## config.mk

```make
export PLATFORM = asap7
export DESIGN_NAME = shadow_capture_ring
export DESIGN_NICKNAME = d
export VERILOG_FILES = /design/src/rtl/shadow_capture_ring.sv
export SDC_FILE = /design/constraint.sdc
export NUM_CORES = 1
export LEC_CHECK = 0
export ABC_CLOCK_PERIOD_IN_PS = 540
export BUFFER_PORTS_ARGS = -buffer_cell BUFx2_ASAP7_75t_R
export CORE_ASPECT_RATIO = 0.75
export CORE_UTILIZATION = 50
export CORNER = TC
export DETAILED_ROUTE_END_ITERATION = 8
export GPL_ROUTABILITY_DRIVEN = 0
export PLACE_DENSITY = 0.69
export SLEW_MARGIN = 20
export SYNTH_ARGS = -nofsm -noshare
export SYNTH_HDL_FRONTEND = slang
export SYNTH_SLANG_ARGS = --single-unit
export TNS_END_PERCENT = 20
```

## constraint.sdc

```tcl
# times in ps, capacitances in fF
create_clock -name sh_clk -period 540 [get_ports sh_clk]
set_clock_uncertainty 10 [all_clocks]
set_input_delay 27 -clock sh_clk [delete_from_list [all_inputs] [get_ports sh_clk]]
set_output_delay 27 -clock sh_clk [all_outputs]
set_load 0.5 [all_outputs]
```

## src/rtl/shadow_capture_ring.sv

```systemverilog
// shadow_capture_ring: ring of the last DEPTH snapshots, frozen POST_TRIG captures after a trigger, dumped serially then daisy-chained with upstream dumps.
// Ports: sh_clk/sh_rst clock and sync active-high reset; capture_en/din snapshot input; trigger arms the freeze;
// dump_en requests a dump; chains_in* upstream serial data/valid/done; chain_dump_en per-upstream dump request;
// chains_out* merged serial dump data/valid/done; frozen high while the ring is held or being dumped.
module shadow_capture_ring #(
    parameter int DFF_BITS  = 32,
    parameter int DEPTH     = 4,
    parameter int POST_TRIG = 1,
    parameter int CHAINS_IN = 2
) (
    input  logic                 sh_clk,
    input  logic                 sh_rst,
    input  logic                 capture_en,
    input  logic                 trigger,
    input  logic [DFF_BITS-1:0]  din,
    input  logic                 dump_en,
    input  logic [CHAINS_IN-1:0] chains_in,
    input  logic [CHAINS_IN-1:0] chains_in_vld,
    input  logic [CHAINS_IN-1:0] chains_in_done,
    output logic [CHAINS_IN-1:0] chain_dump_en,
    output logic                 chains_out,
    output logic                 chains_out_vld,
    output logic                 chains_out_done,
    output logic                 frozen
);
    localparam int PW = DEPTH > 1 ? $clog2(DEPTH) : 1;
    localparam int FW = $clog2(DEPTH + 1);
    localparam int BW = DFF_BITS > 1 ? $clog2(DFF_BITS) : 1;
    localparam int CW = CHAINS_IN > 1 ? $clog2(CHAINS_IN) : 1;
    typedef enum logic [2:0] {ARMED, POST, FROZEN, DUMP_LOC, DUMP_UP, DONE} state_t;
    state_t               state_q, state_d;
    logic [DFF_BITS-1:0]  ring_q [DEPTH];
    logic [PW-1:0]        wr_ptr_q, wr_ptr_d, post_cnt_q, post_cnt_d, rd_ptr_q, rd_ptr_d;
    logic [FW-1:0]        fill_q, fill_d, rem_q, rem_d;
    logic [BW-1:0]        bit_q, bit_d;
    logic [CW-1:0]        ch_q, ch_d;
    logic [CHAINS_IN-1:0] cde_d;
    logic                 out_d, vld_d, done_d, frozen_d, we, start;
    logic [PW-1:0]        oldest, cur_rd;
    logic [BW-1:0]        cur_bit;
    logic [FW-1:0]        cur_rem;
    assign oldest = int'(wr_ptr_q) >= int'(fill_q) ? PW'(int'(wr_ptr_q) - int'(fill_q))
                                                   : PW'(int'(wr_ptr_q) + DEPTH - int'(fill_q));
    assign start   = (state_q == ARMED || state_q == POST || state_q == FROZEN) && dump_en;
    // The dump cycle itself already emits the first bit, so the read cursor is seeded from the ring state.
    assign cur_rd  = start ? oldest : rd_ptr_q;
    assign cur_bit = start ? '0 : bit_q;
    assign cur_rem = start ? fill_q : rem_q;
    always_comb begin
        state_d    = state_q;
        wr_ptr_d   = wr_ptr_q;
        fill_d     = fill_q;
        post_cnt_d = post_cnt_q;
        rd_ptr_d   = rd_ptr_q;
        bit_d      = bit_q;
        rem_d      = rem_q;
        ch_d       = ch_q;
        cde_d      = '0;
        out_d      = 1'b0;
        vld_d      = 1'b0;
        done_d     = 1'b0;
        we         = 1'b0;
        case (state_q)
            ARMED, POST: begin
                if (capture_en && !dump_en) begin
                    we       = 1'b1;
                    wr_ptr_d = wr_ptr_q == PW'(DEPTH - 1) ? '0 : wr_ptr_q + 1'b1;
                    fill_d   = fill_q == FW'(DEPTH) ? fill_q : fill_q + 1'b1;
                end
                if (state_q == ARMED && trigger) begin
                    state_d    = POST_TRIG == 0 ? FROZEN : POST;
                    post_cnt_d = PW'(POST_TRIG);
                end
                if (state_q == POST && capture_en && !dump_en) begin
                    post_cnt_d = post_cnt_q - 1'b1;
                    state_d    = post_cnt_q == PW'(1) ? FROZEN : POST;
                end
            end
            DUMP_UP: begin
                out_d = chains_in[ch_q];
                vld_d = chains_in_vld[ch_q];
                if (chains_in_done[ch_q]) begin
                    if (ch_q == CW'(CHAINS_IN - 1)) begin
                        state_d = DONE;
                        done_d  = 1'b1;
                    end else begin
                        ch_d  = ch_q + 1'b1;
                        cde_d = CHAINS_IN'(1) << (ch_q + 1'b1);
                    end
                end
            end
            DONE: begin
                fill_d   = '0;
                wr_ptr_d = '0;
                state_d  = ARMED;
            end
            default: ;
        endcase
        if (start || state_q == DUMP_LOC) begin
            if (cur_rem == '0) begin
                state_d = DUMP_UP;
                ch_d    = '0;
                cde_d   = CHAINS_IN'(1);
            end else begin
                state_d  = DUMP_LOC;
                out_d    = ring_q[cur_rd][cur_bit];
                vld_d    = 1'b1;
                rd_ptr_d = cur_rd;
                bit_d    = cur_bit + 1'b1;
                rem_d    = cur_rem;
                if (cur_bit == BW'(DFF_BITS - 1)) begin
                    bit_d    = '0;
                    rd_ptr_d = cur_rd == PW'(DEPTH - 1) ? '0 : cur_rd + 1'b1;
                    rem_d    = cur_rem - 1'b1;
                end
            end
        end
        frozen_d = state_d == FROZEN || state_d == DUMP_LOC || state_d == DUMP_UP || state_d == DONE;
    end
    always_ff @(posedge sh_clk) begin
        if (sh_rst) begin
            state_q         <= ARMED;
            wr_ptr_q        <= '0;
            fill_q          <= '0;
            post_cnt_q      <= '0;
            rd_ptr_q        <= '0;
            bit_q           <= '0;
            rem_q           <= '0;
            ch_q            <= '0;
            chain_dump_en   <= '0;
            chains_out      <= 1'b0;
            chains_out_vld  <= 1'b0;
            chains_out_done <= 1'b0;
            frozen          <= 1'b0;
        end else begin
            state_q         <= state_d;
            wr_ptr_q        <= wr_ptr_d;
            fill_q          <= fill_d;
            post_cnt_q      <= post_cnt_d;
            rd_ptr_q        <= rd_ptr_d;
            bit_q           <= bit_d;
            rem_q           <= rem_d;
            ch_q            <= ch_d;
            chain_dump_en   <= cde_d;
            chains_out      <= out_d;
            chains_out_vld  <= vld_d;
            chains_out_done <= done_d;
            frozen          <= frozen_d;
        end
    end
    always_ff @(posedge sh_clk) begin
        if (we) ring_q[wr_ptr_q] <= din;
    end
endmodule

```

* Word-level counts from Yosys, hierarchy flattened
Memories as Yosys holds them, arrays and structs flattened.
Cells that the tools add are included.
** Storage, ports and cells
- Flip-flop bits (word level) :: 27
- Latch bits :: 0
- Memory bits (writable) :: 128
- Bits in read-only memories :: 0
- Input bits :: 43
- Output and inout bits :: 6
- Word-level logic and storage cells :: 122
- Memories kept :: 1
** Operators by class
- Add/subtract/negate cells :: 10
- Multiply operators :: 0
- Divide/modulo/power cells :: 0
- Magnitude comparators :: 3
- Equal/unequal tests :: 16
- Shifts and indexed selects :: 1
- Mux-type cells :: 53
- Bitwise operators :: 3
- Reduce and logical (&&, ||, !) cells :: 22
** Memory list
- ring_q :: words 4, bits a word 32, rd ports 1, clocked after memory_dff 0, write ports 1, line 32 : logic [DFF_BITS-1:0] ring_q [DEPTH];
** Operators with widths (number)
- 3-bit 2-to-1 mux :: 10
- 2-bit 2-to-1 mux :: 14
- 1-bit 2-to-1 mux :: 23
- 3-bit equality test, second input constant :: 5
- 3-bit by 2-bit equality test with 1-bit output, second input constant :: 4
- 5-bit 2-to-1 mux :: 2
- 3-bit case mux with 3 select lines :: 1
- 2-bit by 1-bit adder with 2-bit output, second input constant :: 3
- 3-bit logical NOT :: 2
- 1-bit logical OR :: 6
- 5-bit by 6-bit < comparator with 1-bit output, second input constant :: 1
- 3-bit case mux with 2 select lines :: 1
- 2-bit AND reduction :: 3
- 5-bit by 1-bit adder with 5-bit output, second input constant :: 1
- 1-bit binary-select mux with 5-bit select :: 1
- 5-bit equality test, second input constant :: 1
- 1-bit logical AND :: 5
- 2-bit equality test, second input constant :: 2
- 2-bit inequality test, second input constant :: 2
- 2-bit case mux with 2 select lines :: 1
- 2-bit nonzero test :: 2
- 2-bit subtractor :: 2
- 3-bit by 1-bit adder with 3-bit output, second input constant :: 1
- 3-bit by 1-bit equality test with 1-bit output, second input constant :: 1
- 12 further kinds :: 14

* Depth between registers and ports, before layout
Gate-level depths: netlist of the first run.
- Depth after elaboration :: 12
- Depth in mapped cells :: 13

* Worst setup path after synthesis of the first run
No wires, ideal clock.
- Path kind :: reg2reg
- Start :: register state_q[2]
- End :: register chains_out
- Library setup time :: 19.3 ps
- Arrival :: 370.5 ps
- Setup slack :: 140.3 ps
- Cell stages (with the launch flop) :: 14
- Buffers on the path :: 4
- Cells stage by stage :: DFFHQNx1 > BUFx6f > OA211x2 > BUFx6f > OR2x2 > BUFx6f > BUFx6f > AND2x2 > AO221x1 > OA211x2 > OAI21x1 > AO32x1 > OA221x2 > AO211x2
** On the way
- Word-level cells in the longest chain between the ends :: 10
** Ends and longest elaborated chain
- start: declaration :: line 31 : state_t state_q, state_d;
- start signal: assignment :: line 136 : state_q <= state_d;
- 3-bit by 1-bit equality test with 1-bit output or 3-bit logical NOT (tied branches) :: line 44 : assign start = (state_q == ARMED || state_q == POST || state_q == FROZEN) && dump_en;
- 1-bit logical OR (2 in series) :: line 44
- 1-bit logical AND :: line 44
- 2-bit 2-to-1 mux :: line 46 : assign cur_rd = start ? oldest : rd_ptr_q;
- memory 4 x 32 bit
- 1-bit binary-select mux with 5-bit select :: line 106 : out_d = ring_q[cur_rd][cur_bit];
- 1-bit 2-to-1 mux (not written as such) :: line 106
- 1-bit 2-to-1 mux :: line 100 : if (cur_rem == '0) begin
- 1-bit 2-to-1 mux * :: line 99 : if (start || state_q == DUMP_LOC) begin
- end signal: assignment :: line 145 : chains_out <= out_d;
- end: declaration :: line 21 : output logic chains_out,
Every way passes the cells marked *; elsewhere a longest branch is shown, timed or not. The select of a mux whose other input is x is not followed.
A chain may end at the register's enable or synchronous reset.

* Worst setup path after layout of the first run
- Start :: register state_q[1]
- End :: register chains_out
The elaborated chain is that of the path after synthesis.

==> impl_metrics.env, run 1 <==
export IMPL_critPathMostFrequentCell="OA211x2"
export IMPL_dp_cells=956
export IMPL_relSlewSlack_pct=40.00
export IMPL_yosysSeqAreaShare_pct=40.57
export IMPL_holdBufCountCts=146
export IMPL_synthSimpleGateAreaFrac_pct=25.65
export IMPL_path_clk_slew_ps=16
export IMPL_htree_num_levels=4
export IMPL_clock_fmax_mhz=1963
export IMPL_rsz0062_at_grt="no"
export IMPL_gr_total_overflow=0
export IMPL_syn_to_final_growth_pct=17.40
export IMPL_maxCapViolations=0
export IMPL_cp_slowest_cell="OA211x2"
export IMPL_fin_crit_sh_pct=94.32
export IMPL_drive_gt1_share_pct=35.99
export IMPL_fin_cells=1136
export IMPL_remaining_drc_errors=0
export IMPL_r2r_slack_ps=31
export IMPL_cts_tree="built"
export IMPL_timing_final_crit_period_ps=509.3
export IMPL_finalSetupTns_ps=0
export IMPL_port_buffers=48
export IMPL_start_util_pct=51.13
export IMPL_r2r_start="state_q[1]$_SDFF_PP0_"
export IMPL_postCtsResizedCells=0
export IMPL_synth_compound_area_share_pct=26.46
export IMPL_wl_m4_um=190
export IMPL_max_stage_delay_ps=87
export IMPL_ys_ff_latch=155
export IMPL_wl_um=2290
export IMPL_post_drt_via_cell_ratio=7.108
export IMPL_die_y_um=14.93
export IMPL_synth_cell_area_um2=111.4
export IMPL_grt_max_degree=66
export IMPL_arrival_ps=578
export IMPL_path_cells="OA211x2, NAND2x2, NAND2x2, AND2x2, OA211x2, OR4x1, AO221x1, OA211x2, AO211x2"
export IMPL_cts_root_buf="BUFx4"
export IMPL_hp_class="primary input to flip-flop"
export IMPL_cp_top_family="compound AO/OA/AOI/OAI gates"
export IMPL_p_leak_nw=111.3
export IMPL_insertion_delay_ps=85
export IMPL_power_density_nw_per_um2=11190
export IMPL_drv_slew=0
export IMPL_worstHoldPathCells=5
export IMPL_endpoint_kind="flip-flop"
export IMPL_final_area_um2=130.8
export IMPL_clk_path_buf_depth=2
export IMPL_grt_pass1_vias=7292
export IMPL_wl_m3_um=993
export IMPL_synth_cell_types=37
export IMPL_dr_first_iter_drc_count=191
export IMPL_synthCells=865
export IMPL_placed_cell_area_um2=113.6
export IMPL_io_pins=49
export IMPL_hold_path_startpoint="chains_in_vld[1]"
export IMPL_reg2regPathDepth=9
export IMPL_synth_fp_nets=908
export IMPL_hold_end="chains_out_vld$_SDFF_PP0_"
export IMPL_crit_required_ps=609
export IMPL_core_area_um2=217.9
export IMPL_grt_pass1_wl_um=3666
export IMPL_critPathMaxFanout=27
export IMPL_fp_row_count=47
export IMPL_cts_setup_buffers=0
export IMPL_synth_xor_xnor_area_share_pct=0.5889
export IMPL_most_common_layout_cells="BUFx2, AO21x1, DFFHQNx1"
export IMPL_vdd_drop_max_uv=3686
export IMPL_ant_nets=0
export IMPL_firstDrtPassIters=6
export IMPL_vias=8075
export IMPL_die_area_um2=287.2
export IMPL_track_usage_pct=9.878
export IMPL_num_antenna_cells=0
export IMPL_critPathKind="flip-flop to flip-flop"
export IMPL_synth_comb_area_leader="compound AO/OA/AOI/OAI gates"
export IMPL_cts_sinks=155
export IMPL_numCtsBuffers=17
export IMPL_status="complete, no violations"
export IMPL_startpoint_type="flip-flop"
export IMPL_dp_hpwl_um=1441
export IMPL_yosysWarnings=1
export IMPL_syn_area_per_cell_um2=0.1288
export IMPL_wl_m2_um=1067
export IMPL_setup_viol=0
export IMPL_wl_per_cell_um=2.016
export IMPL_finalNetCount=1072
export IMPL_final_common_cell="BUFx2"
export IMPL_final_hold_viol_count=0
export IMPL_worst_pin_slew_ps=192.0
export IMPL_crit_buf_inv=0
export IMPL_cp_startpoint="state_q[1]$_SDFF_PP0_"
export IMPL_dieWidth_um=19.24
export IMPL_synthAdderAreaFrac_pct=0
export IMPL_post_route_util_pct=60.03
export IMPL_rr_endpoint="chains_out$_SDFF_PP0_"
-- worst max-delay path by stage --
stage	endpoint	slack (ps)	cells past startpoint
after global routing	chains_out$_SDFF_PP0_	16	9
final	chains_out$_SDFF_PP0_	31	9
after detailed placement	chains_out$_SDFF_PP0_	41	9
after floorplan	chains_out$_SDFF_PP0_	140	13
after CTS	chains_out$_SDFF_PP0_	34	9
after global placement	chains_out$_SDFF_PP0_	46	9
-- logic make-up after synthesis --
group                     after synthesis
AOI/OAI and AO/OA                     274
DFF                                   155
xor gates and xnor gates                4
and+or+nand+nor                       320
buffers and inverters                 112
-- tightest hold or removal path: stages --
cell	delay (ps)
BUFx2	15
BUFx2	17
AO21x1	19
AO21x1	18
AND2x2	18
-- cells in the mapped netlist --
| cell | n | share of area, % |
|---|---|---|
| OAI21x1 | 3 | 0.31 |
| AO32x1 | 3 | 0.31 |
| INVx1 | 51 | 2.0 |
| AOI211x1 | 7 | 1.1 |
| BUFx4f | 1 | 0.10 |
| DFFHQNx1 | 155 | 41 |
| AO21x1 | 160 | 13 |
| OA211x2 | 35 | 3.7 |
| AND4x1 | 9 | 0.82 |
| AO211x2 | 2 | 0.42 |
| AO221x1 | 14 | 1.8 |
| AND3x1 | 21 | 1.6 |
| BUFx6f | 9 | 1.2 |
| OR3x1 | 25 | 2.0 |
| OR2x2 | 12 | 0.94 |
| NAND2x1 | 59 | 4.6 |
| XOR2x2 | 1 | 0.14 |
| AOI21x1 | 7 | 0.73 |
| XNOR2x1 | 1 | 0.16 |
| NOR2x2 | 1 | 0.13 |
| AND3x2 | 1 | 0.092 |
| NAND2x2 | 2 | 0.26 |
| OR2x6 | 1 | 0.16 |
| OR5x1 | 2 | 0.21 |
| OA221x2 | 4 | 0.84 |
| AO31x2 | 3 | 0.63 |
| OA21x2 | 24 | 2.2 |
| AO33x2 | 6 | 0.79 |
| OR4x1 | 8 | 0.73 |
| OAI22x1 | 1 | 0.13 |
| BUFx2 | 42 | 2.7 |
| BUFx3 | 9 | 0.71 |
| NOR2x1 | 141 | 11 |
| AND2x2 | 38 | 3.0 |
| OA222x2 | 1 | 0.16 |
| XNOR2x2 | 2 | 0.29 |
| OA31x2 | 4 | 0.79 |
-- final cells by class --
class	count	area [µm²]
inverter	51	2.231
clock buffer	28	5.876
timing repair buffer	206	15.51
sequential	155	45.20
fill	1139	87.10
clock inverter	4	0.5395
tap	94	2.741
multi-input combinational	598	58.71
-- flip-flops by register name, summed over array words and instances (netlist names) --
signal	cells
ch_q	1
post_cnt_q	2
frozen	1
fill_q	3
ring_q	128
rem_q	3
state_q	3
wr_ptr_q	2
rd_ptr_q	2
chains_out_vld	1
chains_out	1
chains_out_done	1
bit_q	5
chain_dump_en	2
-- power by group --
part	internal (mW)	switching [mW]	total, mW
registers	0.522	0.0902	0.612
logic	0.282	0.206	0.489
clock network	0.229	0.133	0.363
-- stage by stage --
| step | hold WS [ps] | setup slack [ps] | total power [mW] |
|---|---|---|---|
| floorplan | 19.77 | 140.3 | 1.025 |
| global placement | 38.68 | 45.95 | 1.065 |
| detailed placement | 38.81 | 41.10 | 1.065 |
| CTS | 0.9256 | 34.17 | 1.462 |
| global route | 0.3328 | 16.00 | 1.504 |
| finish | 5.641 | 30.69 | 1.464 |
-- layer usage --
metal | vias up | share of wire, % | GRT usage [%]
M7 | - | 0 | 0
M6 | 0 | 0 | 0
M5 | 0 | 1.7 | 2.096
M4 | 33 | 8.3 | 2.558
M3 | 419 | 43 | 17.24
M2 | 4327 | 47 | 26.62
M1 | 3296 | - | -
No activity file was read; power rests on OpenSTA's default activity.
==> inputs of run 2 (changes only) <==
--- a/config.mk
+++ b/config.mk
@@ -5,7 +5,7 @@
 export SDC_FILE = /design/constraint.sdc
 export NUM_CORES = 1
 export LEC_CHECK = 0
-export ABC_CLOCK_PERIOD_IN_PS = 540
+export ABC_CLOCK_PERIOD_IN_PS = 600
 export BUFFER_PORTS_ARGS = -buffer_cell BUFx2_ASAP7_75t_R
 export CORE_ASPECT_RATIO = 0.75
 export CORE_UTILIZATION = 50
==> constraint.sdc (replaced) <==
# times in ps, capacitances in fF
create_clock -name sh_clk -period 600 [get_ports sh_clk]
set_clock_uncertainty 10 [all_clocks]
set_input_delay 30 -clock sh_clk [delete_from_list [all_inputs] [get_ports sh_clk]]
set_output_delay 30 -clock sh_clk [all_outputs]
set_load 1 [all_outputs]
==> run 2 against run 1 <==
  * Sequential share of layout area down 0.077 points
  * Clock power rose by 2%
  * Cell area rose by 0.22%
  * Routed wire length grew 2.0%
  * Non-clock buffer count shrank 2
  * Critical path type unchanged
  * Cell count decreased by 0.18%
  * Global-route usage up 0.097 points
  * Largest power group unchanged
==> impl_metrics.env, run 2 (same netlist as run 1, synthesis figures left out) <==
export IMPL_cts_setup_buffers=0
export IMPL_dp_slack_ps=73.16
export IMPL_clock_fmax_mhz=1846
export IMPL_most_common_layout_cells="BUFx2, AO21x1, DFFHQNx1"
export IMPL_power_mw=1.358
export IMPL_vdd_drop_max_uv=3088
export IMPL_hold_slack_ps=5.081
export IMPL_final_area_um2=131.1
export IMPL_wl_per_cell_um=2.059
export IMPL_endpoint_kind="flip-flop"
export IMPL_dieWidth_um=19.24
export IMPL_setup_viol=0
export IMPL_layout_setup_ws_ps=58.36
export IMPL_clk_path_buf_depth=2
export IMPL_placed_cell_area_um2=113.3
export IMPL_startpoint_type="flip-flop"
export IMPL_rsz0062_at_grt="no"
export IMPL_start_util_pct=51.13
export IMPL_cts_sinks=155
export IMPL_seq_area_um2=45.20
export IMPL_hold_end="wr_ptr_q[0]$_SDFFE_PP0P_"
export IMPL_port_buffers=48
export IMPL_numCtsBuffers=17
export IMPL_dp_cells=956
export IMPL_finalSetupTns_ps=0
export IMPL_worstHoldPathCells=5
export IMPL_rr_endpoint="chains_out$_SDFF_PP0_"
export IMPL_maxCapViolations=0
export IMPL_reg_top3="ring_q: 128 flops, bit_q: 5 flops"
export IMPL_finalNetCount=1070
export IMPL_final_common_cell="BUFx2"
export IMPL_drv_slew=0
export IMPL_dr_first_iter_drc_count=233
export IMPL_final_fill_count=1123
export IMPL_reg2regPathDepth=10
export IMPL_vias=8125
export IMPL_power_density_nw_per_um2=10360
export IMPL_htree_num_levels=4
export IMPL_hp_class="primary input to flip-flop"
export IMPL_wl_um=2335
export IMPL_final_hold_viol_count=0
export IMPL_num_antenna_cells=0
export IMPL_crit_required_ps=669
export IMPL_post_drt_via_cell_ratio=7.165
export IMPL_relSlewSlack_pct=18.94
export IMPL_largest_register_ffs=128
export IMPL_die_area_um2=287.2
export IMPL_grt_max_degree=66
export IMPL_die_y_um=14.93
export IMPL_ant_nets=0
export IMPL_multi_input_area_um2=58.71
export IMPL_p_leak_nw=112.0
export IMPL_firstDrtPassIters=4
export IMPL_drive_gt1_share_pct=35.87
export IMPL_fin_cells=1134
export IMPL_worst_pin_slew_ps=259.4
export IMPL_status="complete, no violations"
export IMPL_r2r_start="state_q[2]$_SDFF_PP0_"
export IMPL_syn_to_final_growth_pct=17.67
export IMPL_cts_tree="built"
export IMPL_hold_path_startpoint="capture_en"
export IMPL_track_usage_pct=9.975
export IMPL_dp_hpwl_um=1479
export IMPL_critPathKind="flip-flop to flip-flop"
export IMPL_grt_pass1_vias=7282
export IMPL_timing_final_crit_period_ps=541.6
export IMPL_gr_total_overflow=0
export IMPL_core_area_um2=217.9
export IMPL_insertion_delay_ps=86
export IMPL_path_clk_slew_ps=17
export IMPL_fp_row_count=47
export IMPL_largest_register="ring_q"
export IMPL_r2r_slack_ps=58
export IMPL_post_route_util_pct=60.16
export IMPL_remaining_drc_errors=0
export IMPL_arrival_ps=611
export IMPL_io_pins=49
export IMPL_grt_pass1_wl_um=3654
export IMPL_critPathMaxFanout=33
export IMPL_fin_crit_sh_pct=90.27
export IMPL_cts_root_buf="BUFx4"
-- run 2: timing repair --
action	CTS	global route
hold buffers	145	1
hold endpoints to repair	147	1
gates resized for setup	0	0
-- run 2: routing by layer --
layer / global-route usage [%] / vias to the layer above / wire [µm]
M7: 0 / - / 0
M6: 0 / 0 / 0
M5: 2.111 / 2 / 36
M4: 2.696 / 35 / 198
M3: 17.41 / 396 / 1014
M2: 26.81 / 4400 / 1085
M1: - / 3292 / -
-- run 2: final cells by class --
cell class / instances / area share [%]
repair buffers: 204 / 11.50
inverters: 51 / 1.702
multi-input cells: 598 / 44.78
clock buffers: 31 / 5.371
well taps: 94 / 2.091
flip-flops and latches: 155 / 34.48
clock inverters: 1 / 0.07785
-- run 2: worst max-delay path, cell delays in order (launching register included) --
cell,delay [ps]
DFFHQNx1,78
OA211x2,68
BUFx3,53
NAND2x2,59
NAND2x2,45
AND2x2,44
OA211x2,41
OR4x1,37
AO221x1,30
OA211x2,36
AO211x2,24
-- run 2: how the worst max path moves through the flow --
stage | endpoint | slack (ps) | cells after the start | startpoint
after CTS | chains_out$_SDFF_PP0_ | 68 | 10 | state_q[2]$_SDFF_PP0_
after detailed placement | chains_out$_SDFF_PP0_ | 73 | 10 | state_q[2]$_SDFF_PP0_
final | chains_out$_SDFF_PP0_ | 58 | 10 | state_q[2]$_SDFF_PP0_
after global placement | chains_out$_SDFF_PP0_ | 81 | 10 | state_q[2]$_SDFF_PP0_
after global routing | chains_out$_SDFF_PP0_ | 47 | 10 | state_q[2]$_SDFF_PP0_
after floorplan | chains_out$_SDFF_PP0_ | 200 | 13 | state_q[2]$_SDFF_PP0_
-- run 2: power breakdown --
group / switching [mW] / leakage [nW] / total [mW] / internal [mW]
Combinational: 0.186 / 66.3 / 0.438 / 0.252
Sequential: 0.0809 / 34.8 / 0.551 / 0.470
Clock: 0.121 / 10.9 / 0.369 / 0.248
Total: 0.388 / 112 / 1.36 / 0.970
==> inputs of run 3 (changes only) <==
--- a/config.mk
+++ b/config.mk
@@ -5,7 +5,7 @@
 export SDC_FILE = /design/constraint.sdc
 export NUM_CORES = 1
 export LEC_CHECK = 0
-export ABC_CLOCK_PERIOD_IN_PS = 600
+export ABC_CLOCK_PERIOD_IN_PS = 550
 export BUFFER_PORTS_ARGS = -buffer_cell BUFx2_ASAP7_75t_R
 export CORE_ASPECT_RATIO = 0.75
 export CORE_UTILIZATION = 50
==> constraint.sdc (replaced) <==
# times in ps, capacitances in fF
create_clock -name sh_clk -period 550 [get_ports sh_clk]
set_clock_uncertainty 10 [all_clocks]
set_input_delay 27.5 -clock sh_clk [delete_from_list [all_inputs] [get_ports sh_clk]]
set_output_delay 27.5 -clock sh_clk [all_outputs]
set_load 1 [all_outputs]
==> run 3 against run 2 <==
  * Global-route usage is 0.17 points higher
  * Count of clock-buffer cells in the layout is 3 lower
  * Fmax is 6.3% higher
  * Register-to-register slack worse by 18 ps
  * Cell area is 0.18% higher
  * Routed wire length hardly changed
==> impl_metrics.env, run 3 (same netlist as run 1, synthesis figures left out) <==
export IMPL_critPathKind="flip-flop to flip-flop"
export IMPL_arrival_ps=579
export IMPL_dieWidth_um=19.24
export IMPL_drive_gt1_share_pct=36.11
export IMPL_largest_register="ring_q"
export IMPL_timing_final_crit_period_ps=509.5
export IMPL_setup_viol=0
export IMPL_critPathMaxFanout=26
export IMPL_ant_nets=0
export IMPL_port_buffers=48
export IMPL_startpoint_type="flip-flop"
export IMPL_io_pins=49
export IMPL_max_stage_delay_ps=87
export IMPL_seq_area_um2=45.20
export IMPL_firstDrtPassIters=6
export IMPL_worst_pin_slew_ps=182.4
export IMPL_switchingPower_mw=0.4233
export IMPL_remaining_drc_errors=0
export IMPL_path_clk_slew_ps=16
export IMPL_relSlewSlack_pct=43.00
export IMPL_hp_class="primary input to flip-flop"
export IMPL_die_area_um2=287.2
export IMPL_largest_register_ffs=128
export IMPL_most_common_layout_cells="BUFx2, AO21x1, DFFHQNx1"
export IMPL_grt_pass1_wl_um=3760
export IMPL_cp_top_family="compound AO/OA/AOI/OAI gates"
export IMPL_endpoint_kind="flip-flop"
export IMPL_finalSetupTns_ps=0
export IMPL_reg_top3="ring_q: 128 flops, bit_q: 5 flops"
export IMPL_numCtsBuffers=17
export IMPL_num_antenna_cells=0
export IMPL_cp_slowest_cell="OA211x2"
export IMPL_final_common_cell="BUFx2"
export IMPL_switching_share_pct=29.33
export IMPL_vdd_drop_max_uv=2709
export IMPL_clk_path_buf_depth=2
export IMPL_seqPwrFrac_pct=41.7
export IMPL_rsz0062_at_grt="no"
export IMPL_start_util_pct=51.13
export IMPL_drv_slew=0
export IMPL_combPwrFrac_pct=33.5
export IMPL_die_y_um=14.93
export IMPL_multi_input_area_um2=58.71
export IMPL_insertion_delay_ps=86
export IMPL_final_hold_viol_count=0
export IMPL_power_internal_mw=1.020
export IMPL_clock_fmax_mhz=1963
export IMPL_wl_m2_um=1050
export IMPL_htree_num_levels=4
export IMPL_wl_um=2334
export IMPL_grt_pass1_vias=7396
export IMPL_clkPwrFrac_pct=24.8
export IMPL_wl_m3_um=1009
export IMPL_power_density_nw_per_um2=10990
export IMPL_crit_required_ps=619
export IMPL_path_cells="OA211x2, NAND2x2, NAND2x2, AND2x2, OA211x2, OR4x1, AO221x1, OA211x2, AO211x2"
export IMPL_finalNetCount=1074
export IMPL_critPathMostFrequentCell="OA211x2"
export IMPL_dp_hpwl_um=1443
export IMPL_wl_per_cell_um=2.051
export IMPL_fp_row_count=47
export IMPL_power_mw=1.443
export IMPL_gr_total_overflow=0
export IMPL_wl_m4_um=237
export IMPL_cts_sinks=155
export IMPL_vias=8211
export IMPL_final_fill_count=1075
export IMPL_cts_tree="built"
export IMPL_dr_first_iter_drc_count=241
export IMPL_grt_max_degree=66
export IMPL_cts_root_buf="BUFx4"
export IMPL_crit_buf_inv=0
export IMPL_p_leak_nw=113.1
export IMPL_status="complete, no violations"
export IMPL_syn_to_final_growth_pct=17.88
export IMPL_post_drt_via_cell_ratio=7.215
export IMPL_core_area_um2=217.9
export IMPL_maxCapViolations=0
export IMPL_fin_crit_sh_pct=92.64
export IMPL_track_usage_pct=10.14
## run 3: cell count changes in the layout (fill, tap and decap cells not counted), sizes merged
cell | before | now
BUF | 235 | 236
INV | 52 | 55
## run 3: what timing repair did
item	in CTS	in global routing
endpoints found under the hold margin	148	1
hold buffers	146	1
resized for setup	0	0
setup buffers	0	0
setup endpoints to repair	0	0
## run 3: final timing paths
kind,from,endpoint,slack [ps],depth (start not counted)
max reg2reg,state_q[1]$_SDFF_PP0_,chains_out$_SDFF_PP0_,40,9
min reg2reg,rem_q[1]$_SDFFE_PP0P_,rem_q[1]$_SDFFE_PP0P_,53,1
min,chains_in_vld[1],chains_out_vld$_SDFF_PP0_,7,5
max,state_q[1]$_SDFF_PP0_,chains_out$_SDFF_PP0_,40,9
## run 3: through the flow
| stage | utilization (%) | std cells | worst slack (ps) | hold WS (ps) | area [µm²] |
|---|---|---|---|---|---|
| 2_1_floorplan | - | 865 | 150.3 | 20.27 | 111.4 |
| 3_3_place_gp | 52.17 | 957 | 53.87 | 39.26 | 113.7 |
| 3_5_place_dp | 52.17 | 957 | 49.66 | 39.33 | 113.7 |
| 4_1_cts | 59.94 | 1135 | 44.27 | 2.107 | 130.6 |
| 5_1_grt | 60.27 | 1138 | 24.81 | 1.121 | 131.3 |
| 6_report | 60.27 | 1138 | 40.45 | 6.718 | 131.3 |
## run 3: power groups by stage
| stage | combinational (mW) | sequential (mW) | clock, mW |
|---|---|---|---|
| 2_1_floorplan | 0.415 | 0.592 | 0 |
| 3_3_place_gp | 0.436 | 0.612 | 0 |
| 4_1_cts | 0.477 | 0.600 | 0.361 |
| 6_report | 0.484 | 0.601 | 0.358 |
| 3_5_place_dp | 0.438 | 0.610 | 0 |
| 5_1_grt | 0.508 | 0.607 | 0.371 |
## run 3: cell type report
type,instances,share of cell area [%]
flip-flops and latches,155,34.41
multi-input cells,598,44.70
clock inverters,4,0.2442
repair buffers,208,12.31
inverters,51,1.698
well taps,94,2.087
clock buffers,28,4.540
## run 3: routing by layer
metal  GRT usage [%]  vias to the layer above  share of wire (%)
M1                 -                     3300                  -
M5             1.968                        0                1.6
M6                 0                        0                  0
M4             3.191                       45                 10
M2             27.33                     4418                 45
M3             17.41                      448                 43
M7                 0                        -                  0
## run 3: worst register-to-register path, stage delays in order (launching register included)
cell	delay [ps]
DFFHQNx1	75
OA211x2	87
NAND2x2	70
NAND2x2	45
AND2x2	46
OA211x2	41
OR4x1	38
AO221x1	31
OA211x2	36
AO211x2	24
